$ cat config.mk
export PLATFORM = asap7
export DESIGN_NAME = cpu_module_mem
export DESIGN_NICKNAME = d
export VERILOG_FILES = /design/src/rtl/cpu_module_mem.sv
export SDC_FILE = /design/constraint.sdc
export NUM_CORES = 1
export LEC_CHECK = 0
export CAP_MARGIN = 25
export CORE_UTILIZATION = 62
export CORNER = BC
export DETAILED_ROUTE_END_ITERATION = 16
export DONT_BUFFER_PORTS = 1
export PLACE_DENSITY_LB_ADDON = 0.2
export SYNTH_ARGS = -nofsm -noshare
export SYNTH_HDL_FRONTEND = slang
export SYNTH_SLANG_ARGS = --single-unit
$ cat constraint.sdc
# times in ps, capacitances in fF
create_clock -name clk -period 860 [get_ports clk]
set_clock_uncertainty 15 [all_clocks]
set_input_delay 172 -clock clk [delete_from_list [all_inputs] [get_ports clk]]
set_output_delay 172 -clock clk [all_outputs]
set_load 0.5 [all_outputs]
$ cat src/rtl/cpu_module_mem.sv
// -----------------------------------------------------------------------------
// cpu_module_mem
//
// MEM stage of the pipelined MIPS core, merged with the MEM/WB pipeline
// register. It runs a req/ack handshake with a variable-latency data memory,
// builds byte enables and replicated store lanes, and aligns and extends the
// returned load data. While an access is outstanding it stalls the upstream
// stages and injects bubbles into MEM/WB. An access that sees no ack for
// TIMEOUT BUSY cycles is aborted and reported as a bus error.
//
// Parameters
//   TIMEOUT        BUSY cycles without dmem_ack before abort (1..1023)
//
// Ports
//   clk, rst_n                       clock, asynchronous active-low reset
//   valid_mem .. LoadSigned_mem      EX/MEM fields of the instruction in MEM
//   dmem_req/we/addr/be/wdata        request side of the data-memory port
//   dmem_ack, dmem_rdata             response side (rdata valid with ack)
//   stall_mem                        hold PC, IF/ID, ID/EX and EX/MEM
//   valid_wb .. MemDout_wb           MEM/WB register for the write-back mux
//   AdErr_wb, BusErr_wb              one-cycle error pulses (misaligned, abort)
// -----------------------------------------------------------------------------
module cpu_module_mem #(
  parameter int unsigned TIMEOUT = 255
) (
  input  logic        clk,
  input  logic        rst_n,
  // EX/MEM fields
  input  logic        valid_mem,
  input  logic        MemRead_mem,
  input  logic        MemWrite_mem,
  input  logic        MemtoReg_mem,
  input  logic        RegWrite_mem,
  input  logic [4:0]  WriteReg_mem,
  input  logic [31:0] ALUResult_mem,
  input  logic [31:0] StoreData_mem,
  input  logic [1:0]  MemSize_mem,
  input  logic        LoadSigned_mem,
  // data memory port
  output logic        dmem_req,
  output logic        dmem_we,
  output logic [31:0] dmem_addr,
  output logic [3:0]  dmem_be,
  output logic [31:0] dmem_wdata,
  input  logic        dmem_ack,
  input  logic [31:0] dmem_rdata,
  // pipeline control
  output logic        stall_mem,
  // MEM/WB register
  output logic        valid_wb,
  output logic        RegWrite_wb,
  output logic        MemtoReg_wb,
  output logic [4:0]  WriteReg_wb,
  output logic [31:0] ALUResult_wb,
  output logic [31:0] MemDout_wb,
  output logic        AdErr_wb,
  output logic        BusErr_wb
);

  localparam logic [9:0] TIMEOUT_CNT = 10'(TIMEOUT);

  // MemSize_mem encodings; 2'b11 falls through to word everywhere.
  localparam logic [1:0] SIZE_HALF = 2'b01;
  localparam logic [1:0] SIZE_BYTE = 2'b10;

  typedef enum logic {
    IDLE,
    BUSY
  } state_t;

  state_t      state, state_next;
  logic [9:0]  cnt, cnt_next;

  logic        memop;
  logic        is_half;
  logic        is_byte;
  logic        is_word;
  logic        mis;
  logic        abort;
  logic        retire_valid;
  logic        load_retire;
  logic [7:0]  load_byte;
  logic [15:0] load_half;
  logic [31:0] load_data;

  // ---------------------------------------------------------------------------
  // Access classification
  // ---------------------------------------------------------------------------
  assign memop   = valid_mem & (MemRead_mem | MemWrite_mem);
  assign is_half = (MemSize_mem == SIZE_HALF);
  assign is_byte = (MemSize_mem == SIZE_BYTE);
  assign is_word = ~is_half & ~is_byte;

  // Misaligned accesses are decided purely from the address; they never reach
  // the memory and never stall.
  assign mis = memop & ((is_half & ALUResult_mem[0]) |
                        (is_word & (ALUResult_mem[1:0] != 2'b00)));

  // Timeout abort is combinational so req and stall drop in the same cycle the
  // limit is reached; an ack in that very cycle still completes the access.
  assign abort = (state == BUSY) & (cnt == TIMEOUT_CNT) & ~dmem_ack;

  // ---------------------------------------------------------------------------
  // Request side. EX/MEM is frozen by stall_mem, so these stay stable for the
  // whole access without any local capture register.
  // ---------------------------------------------------------------------------
  assign dmem_req  = memop & ~mis & ~abort;
  assign dmem_we   = valid_mem & MemWrite_mem;
  assign dmem_addr = {ALUResult_mem[31:2], 2'b00};
  assign stall_mem = dmem_req & ~dmem_ack;

  // Store lanes are little-endian: lane 0 is bits [7:0]. Sub-word store data
  // is replicated across all lanes so the memory only has to honour dmem_be.
  always_comb begin
    // NOTE: every output of a combinational block gets a default first so no
    // path leaves it unassigned, which would infer a latch.
    dmem_be    = 4'b1111;
    dmem_wdata = StoreData_mem;
    if (MemWrite_mem) begin
      if (is_half) begin
        dmem_be    = 4'b0011 << {ALUResult_mem[1], 1'b0};
        dmem_wdata = {2{StoreData_mem[15:0]}};
      end else if (is_byte) begin
        dmem_be    = 4'b0001 << ALUResult_mem[1:0];
        dmem_wdata = {4{StoreData_mem[7:0]}};
      end
    end
  end

  // ---------------------------------------------------------------------------
  // Load alignment and extension
  // ---------------------------------------------------------------------------
  always_comb begin
    load_byte = dmem_rdata[{ALUResult_mem[1:0], 3'b000} +: 8];
    load_half = ALUResult_mem[1] ? dmem_rdata[31:16] : dmem_rdata[15:0];
    load_data = dmem_rdata;
    if (is_half) begin
      load_data = {{16{LoadSigned_mem & load_half[15]}}, load_half};
    end else if (is_byte) begin
      load_data = {{24{LoadSigned_mem & load_byte[7]}}, load_byte};
    end
  end

  // ---------------------------------------------------------------------------
  // Handshake FSM
  // ---------------------------------------------------------------------------
  always_comb begin
    state_next = state;
    cnt_next   = cnt;
    unique case (state)
      IDLE: begin
        if (dmem_req & ~dmem_ack) begin
          state_next = BUSY;
          cnt_next   = 10'd1;
        end
      end
      BUSY: begin
        // A dropped request covers the abort cycle, and also recovers if the
        // instruction ever disappears from MEM while we wait.
        if (dmem_ack | ~dmem_req) begin
          state_next = IDLE;
          cnt_next   = 10'd0;
        end else begin
          cnt_next = cnt + 10'd1;
        end
      end
      default: begin
        state_next = IDLE;
        cnt_next   = 10'd0;
      end
    endcase
  end

  always_ff @(posedge clk or negedge rst_n) begin
    // NOTE: sequential state uses non-blocking assignments so every register
    // samples pre-edge values regardless of block ordering.
    if (!rst_n) begin
      state <= IDLE;
      cnt   <= 10'd0;
    end else begin
      state <= state_next;
      cnt   <= cnt_next;
    end
  end

  // ---------------------------------------------------------------------------
  // MEM/WB register
  // ---------------------------------------------------------------------------
  // With stall_mem low, any aligned memop in MEM has its ack this cycle (or
  // was aborted), so a retiring load always has valid dmem_rdata.
  assign retire_valid = valid_mem & ~mis & ~abort;
  assign load_retire  = retire_valid & MemRead_mem;

  always_ff @(posedge clk or negedge rst_n) begin
    if (!rst_n) begin
      valid_wb     <= 1'b0;
      RegWrite_wb  <= 1'b0;
      MemtoReg_wb  <= 1'b0;
      WriteReg_wb  <= 5'd0;
      ALUResult_wb <= 32'd0;
      MemDout_wb   <= 32'd0;
      AdErr_wb     <= 1'b0;
      BusErr_wb    <= 1'b0;
    end else if (stall_mem) begin
      // Bubble into WB; the data fields are don't-care and simply hold.
      valid_wb    <= 1'b0;
      RegWrite_wb <= 1'b0;
      AdErr_wb    <= 1'b0;
      BusErr_wb   <= 1'b0;
    end else begin
      valid_wb     <= retire_valid;
      RegWrite_wb  <= RegWrite_mem & retire_valid;
      MemtoReg_wb  <= MemtoReg_mem;
      WriteReg_wb  <= WriteReg_mem;
      ALUResult_wb <= ALUResult_mem;
      AdErr_wb     <= mis;
      BusErr_wb    <= abort;
      if (load_retire) begin
        MemDout_wb <= load_data;
      end
    end
  end

endmodule

$ cat asap7_excerpts/config.mk
# From asap7/config.mk (excerpt)
# A value set with ?= is a default, which the design's own settings replace.
export DONT_USE_CELLS          = *x1p*_ASAP7* *xp*_ASAP7*
export DONT_USE_CELLS          += SDF* ICG*
export MIN_ROUTING_LAYER       ?= M2
export MIN_CLK_ROUTING_LAYER   ?= M4
export MAX_ROUTING_LAYER       ?= M7
$ cat asap7_excerpts/tech.lef
# From asap7/lef/asap7_tech_1x_201209.lef (excerpt)
LAYER M1
  TYPE ROUTING ;
  DIRECTION VERTICAL ;
  PITCH 0.036 ;
  WIDTH 0.018 ;
END M1
LAYER M2
  TYPE ROUTING ;
  DIRECTION HORIZONTAL ;
  WIDTH 0.018 ;
  PITCH 0.045 0.036 ;
END M2
LAYER M3
  TYPE ROUTING ;
  DIRECTION VERTICAL ;
  PITCH 0.036 ;
  WIDTH 0.018 ;
END M3
LAYER M4
  TYPE ROUTING ;
  DIRECTION HORIZONTAL ;
  PITCH 0.048 ;
  WIDTH 0.024 ;
END M4
LAYER M5
  TYPE ROUTING ;
  DIRECTION VERTICAL ;
  PITCH 0.048 ;
  WIDTH 0.024 ;
END M5
LAYER M6
  TYPE ROUTING ;
  DIRECTION HORIZONTAL ;
  PITCH 0.064 ;
  WIDTH 0.032 ;
END M6
LAYER M7
  TYPE ROUTING ;
  DIRECTION VERTICAL ;
  PITCH 0.064 ;
  WIDTH 0.032 ;
  TYPE ROUTING ;
  DIRECTION VERTICAL ;
END M7
# From asap7/lef/asap7sc7p5t_28_R_1x_220121a.lef (excerpt)
SITE asap7sc7p5t
  CLASS CORE ;
  SIZE 0.054 BY 0.270 ;
END asap7sc7p5t
$ cat asap7_excerpts/setRC.tcl
# From asap7/setRC.tcl (excerpt)
# Resistance in kohm and capacitance in fF, per um of wire. Final timing uses extracted values instead.
set_layer_rc -layer M2 -resistance 4.62311E-02 -capacitance 1.84542E-01
set_layer_rc -layer M3 -resistance 3.63251E-02 -capacitance 1.53955E-01
set_layer_rc -layer M4 -resistance 2.03083E-02 -capacitance 1.89434E-01
set_layer_rc -layer M5 -resistance 1.93005E-02 -capacitance 1.71593E-01
set_layer_rc -layer M6 -resistance 1.18619E-02 -capacitance 1.76146E-01
set_layer_rc -layer M7 -resistance 1.25311E-02 -capacitance 1.47030E-01
set_wire_rc -signal -resistance 3.23151E-02 -capacitance 1.73323E-01
set_wire_rc -clock -resistance 5.13971E-02 -capacitance 1.44549E-01
$ cat asap7_excerpts/cells.lib
/* An excerpt, not the whole library; the values are those that the flow read. It holds, for a
   selection of cell families, the type with the most total area after synthesis of run 1. It also
   covers part of the worst setup path after layout of run 1. Delay tables are given for some arcs
   of that path. Further tables are examples, with their first few index points only. Units and
   nominal conditions, the same in each file, are given once. Other cells, attributes and tables are
   omitted. */
/* asap7/lib/NLDM/asap7sc7p5t_AO_RVT_FF_nldm_211120.lib.gz */
library (asap7sc7p5t_AO_RVT_FF_nldm_211120) {
  delay_model : table_lookup;
  capacitive_load_unit (1,ff);
  leakage_power_unit : "1pW";
  time_unit : "1ps";
  voltage_unit : "1V";
  input_threshold_pct_fall : 50;
  input_threshold_pct_rise : 50;
  nom_temperature : 0;
  nom_voltage : 0.77;
  output_threshold_pct_fall : 50;
  output_threshold_pct_rise : 50;
  slew_lower_threshold_pct_fall : 10;
  slew_lower_threshold_pct_rise : 10;
  slew_upper_threshold_pct_fall : 90;
  slew_upper_threshold_pct_rise : 90;
  operating_conditions (PVT_0P77V_0C) {
    process : 1;
    temperature : 0;
    voltage : 0.77;
  }
  power_lut_template (power_template_7x7_x1) {
    variable_1 : input_transition_time;
    variable_2 : total_output_net_capacitance;
  }
  cell (AO21x1_ASAP7_75t_R) {
    area : 0.08748;
    leakage_power () {
      value : 82.0151;
    }
    pin (Y) {
      direction : output;
      function : "(A1 * A2) + (B)";
      max_capacitance : 46.08;
      internal_power () {
        related_pin : "B";
        when : "(!A1 * !A2)";
        rise_power (power_template_7x7_x1) {
          index_1 ("5, 10, 20");
          index_2 ("0.72, 1.44");
          values ( \
            "0.124563, 0.130423", \
            "0.118582, 0.123404", \
            "0.11508, 0.119451" \
          );
        }
      }
    }
    pin (A1) {
      direction : input;
      capacitance : 0.620008;
      rise_capacitance : 0.620008;
      fall_capacitance : 0.611597;
    }
    pin (A2) {
      direction : input;
      capacitance : 0.634173;
      rise_capacitance : 0.634173;
      fall_capacitance : 0.634001;
    }
    pin (B) {
      direction : input;
      capacitance : 0.634463;
      rise_capacitance : 0.626818;
      fall_capacitance : 0.634463;
    }
  }
}
/* asap7/lib/NLDM/asap7sc7p5t_INVBUF_RVT_FF_nldm_220122.lib.gz */
library (asap7sc7p5t_INVBUF_RVT_FF_nldm_211120) {
  lu_table_template (delay_template_7x7_x1) {
    variable_1 : input_net_transition;
    variable_2 : total_output_net_capacitance;
  }
  cell (BUFx16f_ASAP7_75t_R) {
    area : 0.32076;
    pin (Y) {
      direction : output;
      function : "A";
      max_capacitance : 737.28;
      timing () {
        related_pin : "A";
        timing_sense : positive_unate;
        timing_type : combinational;
        cell_fall (delay_template_7x7_x1) {
          index_1 ("5, 10, 20, 40, 80, 160, 320");
          index_2 ("11.52, 23.04, 46.08, 92.16, 184.32, 368.64, 737.28");
          values ( \
            "15.4053, 17.999, 22.4771, 30.6603, 46.48, 77.8722, 140.54", \
            "17.0879, 19.6877, 24.1562, 32.3542, 48.1781, 79.5709, 142.238", \
            "20.2969, 22.8944, 27.3679, 35.5631, 51.3847, 82.7892, 145.46", \
            "25.4701, 28.1617, 32.7089, 40.966, 56.8018, 88.1739, 150.842", \
            "32.6718, 35.5343, 40.2297, 48.6164, 64.4996, 96.0238, 158.592", \
            "42.729, 45.7778, 50.755, 59.3218, 75.3226, 106.664, 169.523", \
            "56.9283, 60.3808, 65.7906, 74.7823, 90.9031, 122.372, 184.651" \
          );
        }
      }
    }
    pin (A) {
      direction : input;
      capacitance : 2.5975;
      rise_capacitance : 2.59713;
      fall_capacitance : 2.5975;
    }
  }
  cell (BUFx2_ASAP7_75t_R) {
    area : 0.0729;
    leakage_power () {
      value : 86.9786;
    }
    pin (Y) {
      direction : output;
      function : "A";
      max_capacitance : 92.16;
    }
    pin (A) {
      direction : input;
      capacitance : 0.577042;
      rise_capacitance : 0.577042;
      fall_capacitance : 0.576706;
    }
  }
  cell (INVx1_ASAP7_75t_R) {
    area : 0.04374;
    leakage_power () {
      value : 32.6162;
    }
    pin (Y) {
      direction : output;
      function : "!A";
      max_capacitance : 46.08;
    }
    pin (A) {
      direction : input;
      capacitance : 0.683716;
      rise_capacitance : 0.683678;
      fall_capacitance : 0.683716;
    }
  }
}
/* asap7/lib/NLDM/asap7sc7p5t_SIMPLE_RVT_FF_nldm_211120.lib.gz */
library (asap7sc7p5t_SIMPLE_RVT_FF_nldm_250407) {
  lu_table_template (delay_template_7x7) {
    variable_1 : input_net_transition;
    variable_2 : total_output_net_capacitance;
  }
  cell (AND3x1_ASAP7_75t_R) {
    area : 0.08748;
    pin (Y) {
      direction : output;
      function : "(A * B * C)";
      max_capacitance : 46.08;
      timing () {
        related_pin : "C";
        timing_sense : positive_unate;
        timing_type : combinational;
        cell_fall (delay_template_7x7) {
          index_1 ("5, 10, 20, 40, 80, 160, 320");
          index_2 ("0.72, 1.44, 2.88, 5.76, 11.52, 23.04, 46.08");
          values ( \
            "11.4215, 13.3751, 16.9057, 23.6723, 37.0274, 63.6743, 116.904", \
            "13.1027, 15.0537, 18.5917, 25.3606, 38.7264, 65.3638, 118.613", \
            "15.9746, 17.9579, 21.5274, 28.2997, 41.6746, 68.3109, 121.508", \
            "20.0091, 22.0642, 25.6933, 32.5355, 45.9396, 72.5796, 125.792", \
            "25.5281, 27.711, 31.4229, 38.2771, 51.6962, 78.3985, 131.616", \
            "33.1798, 35.5966, 39.5165, 46.4319, 59.8208, 86.5019, 139.816", \
            "44.1841, 46.9954, 51.2825, 58.402, 71.8316, 98.5371, 151.861" \
          );
        }
      }
    }
    pin (A) {
      direction : input;
      capacitance : 0.653322;
      rise_capacitance : 0.652422;
      fall_capacitance : 0.653322;
    }
    pin (B) {
      direction : input;
      capacitance : 0.612447;
      rise_capacitance : 0.612447;
      fall_capacitance : 0.601276;
    }
    pin (C) {
      direction : input;
      capacitance : 0.645417;
      rise_capacitance : 0.645417;
      fall_capacitance : 0.633478;
    }
  }
  cell (AND4x1_ASAP7_75t_R) {
    area : 0.10206;
    cell_leakage_power : 60.849;
    leakage_power () {
      value : 60.849;
    }
    pin (Y) {
      direction : output;
      function : "(A * B * C * D)";
      max_capacitance : 46.08;
    }
    pin (A) {
      direction : input;
      capacitance : 0.65759;
      rise_capacitance : 0.656388;
      fall_capacitance : 0.65759;
    }
    pin (B) {
      direction : input;
      capacitance : 0.613859;
      rise_capacitance : 0.613859;
      fall_capacitance : 0.603316;
    }
    pin (C) {
      direction : input;
      capacitance : 0.612111;
      rise_capacitance : 0.612111;
      fall_capacitance : 0.600632;
    }
    pin (D) {
      direction : input;
      capacitance : 0.630056;
      rise_capacitance : 0.630056;
      fall_capacitance : 0.617848;
    }
  }
  cell (OR4x1_ASAP7_75t_R) {
    area : 0.10206;
    pin (Y) {
      direction : output;
      function : "(A) + (B) + (C) + (D)";
      max_capacitance : 46.08;
      timing () {
        related_pin : "D";
        timing_sense : positive_unate;
        timing_type : combinational;
        cell_fall (delay_template_7x7) {
          index_1 ("5, 10, 20, 40, 80, 160, 320");
          index_2 ("0.72, 1.44, 2.88, 5.76, 11.52, 23.04, 46.08");
          values ( \
            "25.4774, 28.3551, 33.0621, 40.9857, 55.1036, 82.0395, 135.341", \
            "26.2724, 29.148, 33.85, 41.7729, 55.8902, 82.8226, 136.125", \
            "27.7786, 30.6621, 35.3639, 43.2724, 57.4055, 84.3501, 137.654", \
            "30.1552, 33.0999, 37.8695, 45.8455, 59.9948, 86.9274, 140.229", \
            "33.5614, 36.5843, 41.473, 49.6212, 63.9987, 91.0379, 144.367", \
            "39.403, 42.5948, 47.7187, 56.1561, 70.6351, 97.8213, 151.307", \
            "50.4451, 53.9127, 59.4377, 68.282, 83.3181, 110.779, 164.325" \
          );
        }
      }
    }
    pin (A) {
      direction : input;
      capacitance : 0.65693;
      rise_capacitance : 0.65693;
      fall_capacitance : 0.65538;
    }
    pin (B) {
      direction : input;
      capacitance : 0.613645;
      rise_capacitance : 0.602144;
      fall_capacitance : 0.613645;
    }
    pin (C) {
      direction : input;
      capacitance : 0.612334;
      rise_capacitance : 0.599666;
      fall_capacitance : 0.612334;
    }
    pin (D) {
      direction : input;
      capacitance : 0.630443;
      rise_capacitance : 0.61667;
      fall_capacitance : 0.630443;
    }
  }
}
/* asap7/lib/NLDM/asap7sc7p5t_SEQ_RVT_FF_nldm_220123.lib */
library (asap7sc7p5t_SEQ_RVT_FF_nldm_220123) {
  power_lut_template (passive_power_template_7x1) {
    variable_1 : input_transition_time;
  }
  cell (DFFASRHQNx1_ASAP7_75t_R) {
    area : 0.37908;
    leakage_power () {
      value : 190.671;
    }
    pin (QN) {
      direction : output;
      function : "IQN";
      max_capacitance : 46.08;
    }
    pin (CLK) {
      direction : input;
      capacitance : 0.503152;
      rise_capacitance : 0.503152;
      fall_capacitance : 0.502958;
      internal_power () {
        when : "(!D * !RESETN * !SETN * !QN)";
        rise_power (passive_power_template_7x1) {
          index_1 ("5, 10");
          values ( \
            "0.3345, 0.32966" \
          );
        }
      }
    }
    pin (D) {
      direction : input;
      capacitance : 0.623429;
      rise_capacitance : 0.623429;
      fall_capacitance : 0.620511;
    }
    pin (RESETN) {
      direction : input;
      capacitance : 0.802909;
      rise_capacitance : 0.802909;
      fall_capacitance : 0.800303;
    }
    pin (SETN) {
      direction : input;
      capacitance : 1.16446;
      rise_capacitance : 1.16211;
      fall_capacitance : 1.16446;
    }
    ff (IQN,IQNN) {
      clear : "!SETN";
      clocked_on : "CLK";
      next_state : "!D";
      preset : "!RESETN";
    }
  }
}
Yosys cells after proc, flatten, opt, wreduce, memory -nomap -nowiden
Index checks and enable logic that the tools add are counted.

word-level totals
  memory bits (writable) = 0
  bits in latches = 0
  word-level logic and storage cells = 67
  output and inout bits = 145
  ROM bits = 0
  flip-flop bits (word level) = 85
  memories = 0
  bits of input ports = 112

operators by class
  div/mod/pow operators = 0
  shift operators = 3
  $mul = 0
  multiplexer cells = 19
  bitwise gates (word level) = 28
  equality and inequality tests = 4
  $add $sub $neg = 1
  reductions and logical operators = 2
  order comparisons = 0

operators by type and width
  kind                                              count
  two-way mux 32 bit                                5
  indexed part select 32 x 6 -> 8 bit               1
  two-way mux 10 bit                                2
  case mux 10 bit (2 select lines)                  1
  bitwise AND 1 bit                                 17
  two-way mux 16 bit                                1
  two-way mux 4 bit                                 3
  adder 10 x 1 -> 10 bit (second input constant)    1
  == test 10 x 8 -> 1 bit (second input constant)   1
  NOT 1 bit                                         8
  two-way mux 1 bit                                 6
  left shift 1 x 2 -> 4 bit (first input constant)  1
  left shift 2 x 2 -> 4 bit (first input constant)  1
  OR 1 bit                                          3
  == test 2 x 1 -> 1 bit (second input constant)    1
  == test 2 bit (second input constant)             1
  != test 2 bit (second input constant)             1
  case mux 1 bit (2 select lines)                   1
  AND reduction 2 bit                               1
  nonzero test 2 bit                                1

Longest topological paths before layout
Gate-level depths: netlist of run 1.

  depth in word-level cells = 13
  depth in mapped cells = 8
  gate-level depth less buffers = 7

Least setup slack after synthesis of run 1
OpenSTA, ideal clock, no wires.

  path type = input to output
  from = input MemSize_mem[0]
  to = output dmem_wdata[16]
  path buffers = 2
  path slack = 373.9 ps
  data arrival time = 299.1 ps
  required time = 673.0 ps
  stages on the path = 6
  cells stage by stage = BUFx2 -> XNOR2x2 -> BUFx2 -> INVx1 -> AND3x1 -> AO21x1

between the ends
  word-level cells in the longest chain between the ends = 4
  elaborated cells on any way between the ends = 5
  those cells by class = 2 x eq/ne; 3 x mux

RTL lines
  element               line  source
  start: declaration    37    input logic [1:0] MemSize_mem,
  == test 2 bit         91    assign is_byte = (MemSize_mem == SIZE_BYTE);
  two-way mux 32 bit    123   end else if (is_byte) begin
  two-way mux 32 bit *  120   if (is_half) begin
  two-way mux 32 bit *  119   if (MemWrite_mem) begin
  end: declaration      44    output logic [31:0] dmem_wdata,

Every way passes the cells marked *; elsewhere a longest branch is shown, timed or not.

Worst setup path in the final report of run 1
  from = input dmem_ack
  to = output dmem_req

between the ends
  word-level cells in the longest chain between the ends = 4

RTL lines
  element             line  source
  start: declaration  45    input logic dmem_ack,
  NOT 1 bit           101   assign abort = (state == BUSY) & (cnt == TIMEOUT_CNT) & ~dmem_ack;
  bitwise AND 1 bit   101
  NOT 1 bit           107   assign dmem_req = memop & ~mis & ~abort;
  bitwise AND 1 bit   107
  end: declaration    40    output logic dmem_req,

Every way passes these cells.

Use of the excerpt's cells after synthesis of run 1
cells by type
  library cell                   count  area (sq um)
  DFFASRHQNx1                    85     32.222
  AO21x1                         74     6.474
  BUFx2                          70     5.103
  AND4x1                         42     4.287
  INVx1                          87     3.805
  AND3x1                         32     2.799
  OR4x1                          2      0.204
  types not in the excerpt (31)  200    24.976
  total                          592    79.869

Worst setup path after layout of run 1, arc by arc
Extracted parasitics: loads include the wires, and delays are computed at the effective capacitance, not at the whole load.

launch
  path type = input to output
  input arrival = 172.0 ps

arcs
  library cell  arc     transitions   input wire delay (ps)  input transition (ps)  fanout  load capacitance (fF)  arc delay (ps)  output arrival (ps)
  OR4x1         D to Y  fall to fall  0.2                    0.5                    2       2.27                   30.3            202.4
  OR3x2         B to Y  fall to fall  0.2                    18.8                   42      34.18                  57.9            260.5
  BUFx16f       A to Y  fall to fall  2.2                    104.3                  37      40.15                  37.4            300.1
  AND3x1        C to Y  fall to fall  2.0                    25.3                   1       1.12                   18.1            320.2

end of the path
  data arrival time = 320.3 ps
  required time = 673.0 ps
  path slack = 352.7 ps

==> qor.csv, run 1 <==
metric;value;unit
outcome;complete, no violations;
die_y;13.3;µm
peakVddDrop;2.36;mV
synthCells;592;
clock-sinks;85;
cp_max_fo;42;
cp.buffers_inverters;1;
dpl.cell_count;680;
fin_tns_setup;0;ps
crit_chain;OR4x1 -> OR3x2 -> BUFx16f -> AND3x1;
htree_levels;3;
power.leakage;37.3;nW
synth_seq_cells;85;
cts_tree;built;
wl;1850;µm
cts.path.max_buffers;2;
cp_slowest_cell;OR3x2;
drcViolationCount;0;
finalCritPeriodShare;59.0;%
cp_top_family;simple AND/OR/NAND/NOR gates;
slew_viol_final;0;
area_growth;2.81;%
arrival;320;ps
postCtsHoldBufs;0;
grt_overflow;0;
fin_cells;695;
worstSetupPathType;in -> out;
slowest_delay;58;ps
avgSynthCellArea;0.135;µm²
insertion_delay;48;ps
hold_class;reg -> reg;
grt_usage;12.3;%
start_util;63.9;%
synth_area_leaders;DFFASRHQNx1 (40%), AO21x1 (8.1%), BUFx2 (6.4%);
drtPass1Iterations;6;
synth_top_area_share;40.3;%
worst_pin_slew;153;ps
n_antenna_cell;0;
start_kind;primary input;
io_pins;257;
fp-row-count;41;
final-setup-viol-count;0;
maxCapViolations;0;
grt_max_degree;86;
ant_nets;0;
drt-vias-per-instance;8.43;
die_area;178;µm²
place_congestion;0.609;
clockRootBuffer;BUFx4;
synth_top_cell_by_area;DFFASRHQNx1;
numCtsBuffers;9;
drive_gt1_share;17.6;%
layout_min_cycle_time;507;ps
num_vias;5862;
syn_area;79.9;µm²
hold_viol;0;
required;673;ps
port_buffers;0;
max_freq;1970;MHz
core;125;µm²
max_slew_margin;52.3;%
pwr_density_cell;4190;nW/µm²
grt_pass1_wl;2820;µm
drtIter0Drc;155;
end_kind;primary output;
grt_pass1_vias;5328;
ys_types;38;
dp_slack;346;ps
fin_total_pwr;344;µW
nNetsFinal;721;
die_w;13.3;µm
rsz0062_at_grt;false;
ys_warn_count;1;
wl_per_cell;2.67;µm
dp_hpwl;1340;µm
fin_ws;353;ps
path_clk_slew;19;ps
cts_setup_buffers;0;
cts_resized;0;
synth-seq-area-share;40.3;%
placed cells by master, fill, tap and decap left out, types with 2 or more instances in the layout:
| master | instances |
|---|---|
| INVx1 | 87 |
| DFFASRHQNx1 | 85 |
| TIEHIx1 | 85 |
| AO21x1 | 74 |
| AND4x1 | 42 |
| AND3x1 | 32 |
| NAND2x1 | 24 |
| AO221x1 | 24 |
| OA21x2 | 21 |
| AND2x2 | 17 |
| AOI22x1 | 16 |
| AO31x2 | 16 |
| AND4x2 | 15 |
| BUFx4 | 9 |
| NOR2x1 | 8 |
| AND5x1 | 8 |
| OR3x1 | 6 |
| OAI21x1 | 4 |
| OR2x2 | 4 |
| AO22x1 | 4 |
| OR4x1 | 2 |
| OR3x2 | 2 |
| XNOR2x2 | 2 |
| AO211x2 | 2 |
| OR2x4 | 2 |
| TIELOx1 | 2 |
| BUFx12 | 2 |
| BUFx16f | 2 |
kinds of logic after synthesis:
family,share of synthesized area [%]
buffers and inverters,13.6
and+or+nand+nor,20.4
AOI/OAI and AO/OA,25.0
DFF,40.3
xor gates and xnor gates,0.602
other,0.110
cell usage after synthesis:
cell and n:
AND2x2 17, AND3x1 32, AND4x1 42, AND4x2 15, AND5x1 8, AO211x2 2, AO21x1 74, AO221x1 24
AO22x1 4, AO31x2 16, AOI211x1 1, AOI22x1 16, BUFx12f 2, BUFx2 70, BUFx3 8, BUFx4 1
BUFx6f 4, DFFASRHQNx1 85, INVx1 87, INVx2 1, NAND2x1 24, NAND3x2 1, NOR2x1 8, NOR3x1 1
OA211x2 1, OA21x2 21, OAI21x1 4, OR2x2 4, OR2x4 2, OR3x1 6, OR3x2 2, OR4x1 2
OR4x2 1, OR5x2 1, TIEHIx1 1, TIELOx1 1, XNOR2x2 2, XOR2x2 1
power by group:
part	internal (mW)	switching [mW]	total, mW
Clock	0.0488	0.0509	0.0998
Combinational	0.0419	0.0449	0.0868
Sequential	0.146	0.0113	0.157
Total	0.237	0.107	0.344
path summary, 6_finish.rpt:
kind                                start             end  depth (start not counted)  slack [ps]
min in group asynchronous           rst_n   MemDout_wb[2]                          0          89
setup / recovery                 dmem_ack        dmem_req                          4         353
setup reg to reg                   cnt[0]   MemDout_wb[2]                          6         480
max in group asynchronous           rst_n     RegWrite_wb                          0         700
hold / removal             MemDout_wb[17]  MemDout_wb[17]                          1          23
hold reg to reg            MemDout_wb[17]  MemDout_wb[17]                          1          23
sequential cells by signal, indices dropped and copies added (netlist names):
name and cells:
valid_wb 1, MemDout_wb 32, RegWrite_wb 1, state 1
MemtoReg_wb 1, ALUResult_wb 32, BusErr_wb 1, WriteReg_wb 5
cnt 10, AdErr_wb 1
through the flow:
stage	hold slack [ps]	area [µm²]	util (%)
after global placement	23.5	79.1	63.3
after floorplan	22.2	83.6	-
after CTS	23.6	82.1	65.7
after detailed placement	23.6	80.3	64.3
final	23.5	82.1	65.7
after global routing	24.4	82.1	65.7
area by class of cell:
class                           instances  area (µm²)
Sequential cell                        85        32.2
Tie cell                               87        3.81
Clock buffer                           13        1.63
Fill cell                             677        42.8
Tap cell                               82        2.39
Timing Repair Buffer                    6        1.34
Clock inverter                          2       0.175
Multi-Input combinational cell        332        36.7
Inverter                               88        3.86
layer usage:
metal | part of all wire [%] | global-route usage [%] | vias up | routed length [µm]
M5 | 7.8 | 5.47 | 0 | 145
M3 | 47 | 23.9 | 578 | 873
M6 | 0 | 0 | 0 | 0
M1 | - | - | 1989 | -
M2 | 31 | 26.3 | 3094 | 578
M4 | 14 | 5.50 | 201 | 258
M7 | 0 | 0 | - | 0
Power figures use the tool's default switching activity.
==> run 2: changes to the inputs <==
- clock period: 860 -> 490 ps (I/O delays scaled with it)
==> qor.csv, run 2 (same netlist as run 1, synthesis figures left out) <==
metric;value;unit;change
hold_class;in -> async;;
wl_per_cell;2.66;µm;-0.11%
wl;1850;µm;-0.11%
num_vias;5775;;-1.5%
clock-sinks;85;;unchanged
drive_gt1_share;17.6;%;unchanged
layout_min_cycle_time;396;ps;
postCtsHoldBufs;0;;unchanged
max_slew_margin;42.7;%;-9.6 points
final-setup-viol-count;0;;unchanged
core;125;µm²;unchanged
place_congestion;0.594;;-2.5%
final_core_util;65.1;%;-0.58 points
crit_chain;OR5x2 -> OR3x2 -> OR3x2 -> AND3x1;;
fp-row-count;41;;unchanged
finalCritPeriodShare;80.8;%;
drcViolationCount;0;;unchanged
cts.path.max_buffers;2;;unchanged
cp_max_fo;36;;-14%
path_clk_slew;21;ps;+3 ps
arrival;283;ps;-37 ps
nNetsFinal;720;;-0.14%
slew_viol_final;0;;unchanged
pwr_density_cell;7310;nW/µm²;+75%
die_y;13.3;µm;unchanged
n_antenna_cell;0;;unchanged
end_kind;primary output;;
dpl.cell_count;679;;-0.15%
worstSetupPathType;reg -> out;;
rr_startpoint;cnt[0];;
drtIter0Drc;224;;+45%
cts_setup_buffers;0;;unchanged
grt_max_degree;86;;unchanged
cts_tree;built;;
ant_nets;0;;unchanged
rsz0062_at_grt;false;;
final_area;81.4;µm²;-0.89%
die_w;13.3;µm;unchanged
maxCapViolations;0;;unchanged
drtPass1Iterations;5;;-1
port_buffers;0;;unchanged
cp_slowest_cell;DFFASRHQNx1;;
worst_pin_slew;183;ps;+30.8 ps
grt_overflow;0;;unchanged
htree_levels;3;;unchanged
fin_cells;695;;unchanged
slowest_delay;62;ps;+4 ps
grt_pass1_wl;2820;µm;about the same
fillers;687;;+1.5%
start_kind;flop;;
dp_hpwl;1320;µm;-2.0%
final_cell_mix;INVx1 (87), DFFASRHQNx1 (85), TIEHIx1 (85), AO21x1 (74), AND4x1 (42);;
peakVddDrop;3.91;mV;+66%
final_common_cell;INVx1;;
cts_resized;0;;unchanged
area_growth;1.90;%;
die_area;178;µm²;unchanged
grt_usage;12.3;%;-0.057 points
critPathMostFrequentCell;OR3x2;;
drt-vias-per-instance;8.31;;-1.5%
dp_slack;112;ps;-234 ps
clockRootBuffer;BUFx4;;
numCtsBuffers;9;;unchanged
crit_start;cnt[0];;
insertion_delay;48;ps;about the same
fin_tns_setup;0;ps;unchanged
outcome;complete, no violations;;
dpl_cell_area;79.4;µm²;-1.1%
top_regs;ALUResult_wb: 32 flops, MemDout_wb: 32 flops, cnt: 10 flops;;
grt_pass1_vias;5358;;+0.56%
io_pins;257;;unchanged
max_freq;2530;MHz;
power.leakage;35.4;nW;-5.0%
fin_ws;94.0;ps;-259 ps
required;377;ps;-296 ps
hold_viol;0;;unchanged
start_util;63.9;%;unchanged
run 2: cell types whose count changed in the layout (fill, tap and decap cells not counted), sizes merged:
cell     change
BUF          -3
INV          +2
CKINVDC      +1
run 2: metal layers:
layer  routed length, µm  global-route usage (%)  share of wire [%]  vias to the layer above
M1                     -                       -                  -                     1989
M2                   589                    26.6                 32                     2996
M3                   848                    23.2                 46                      576
M4                   252                    5.33                 14                      210
M5                   161                    5.89                8.7                        2
M6                     0                       0                  0                        2
M7                     0                       0                  0                        -
run 2: stage by stage:
| stage | hold slack (ps) | total power [mW] |
|---|---|---|
| after floorplan | 22.2 | 0.426 |
| after global placement | 23.4 | 0.429 |
| after global routing | 9.39 | 0.614 |
| after CTS | 13.1 | 0.596 |
| after detailed placement | 23.6 | 0.430 |
| final | 13.4 | 0.595 |
run 2: power by group:
group	leakage, nW	switching, mW	internal (mW)
clock network	1.38	0.0993	0.0705
logic	24.1	0.0780	0.0713
registers	9.93	0.0200	0.256
total	35.4	0.197	0.397
run 2: critical path, delay by kind of cell (launching register included):
| family | cells | cell delay [ps] |
|---|---|---|
| and+or+nand+nor | 4 | 168 |
| DFF | 1 | 62 |
run 2: area by class of cell:
| cell class | count | area [µm²] | share of cell area, % |
|---|---|---|---|
| tie | 87 | 3.81 | 4.68 |
| clock inverter | 5 | 0.714 | 0.878 |
| inverter | 88 | 3.86 | 4.75 |
| sequential | 85 | 32.2 | 39.6 |
| timing repair buffer | 5 | 0.437 | 0.537 |
| tap | 82 | 2.39 | 2.94 |
| multi-input combinational | 332 | 36.7 | 45.1 |
| clock buffer | 11 | 1.27 | 1.56 |
run 2: final timing paths:
path                                        to  slack [ps]  cells past startpoint
worst min register to register  MemDout_wb[16]          24                      1
worst min-delay path             MemDout_wb[9]          13                      0
min in group clk                MemDout_wb[16]          24                      1
worst max register to register  MemDout_wb[20]         142                      6
worst max-delay path                  dmem_req          94                      4
max in group asynchronous                state         409                      0
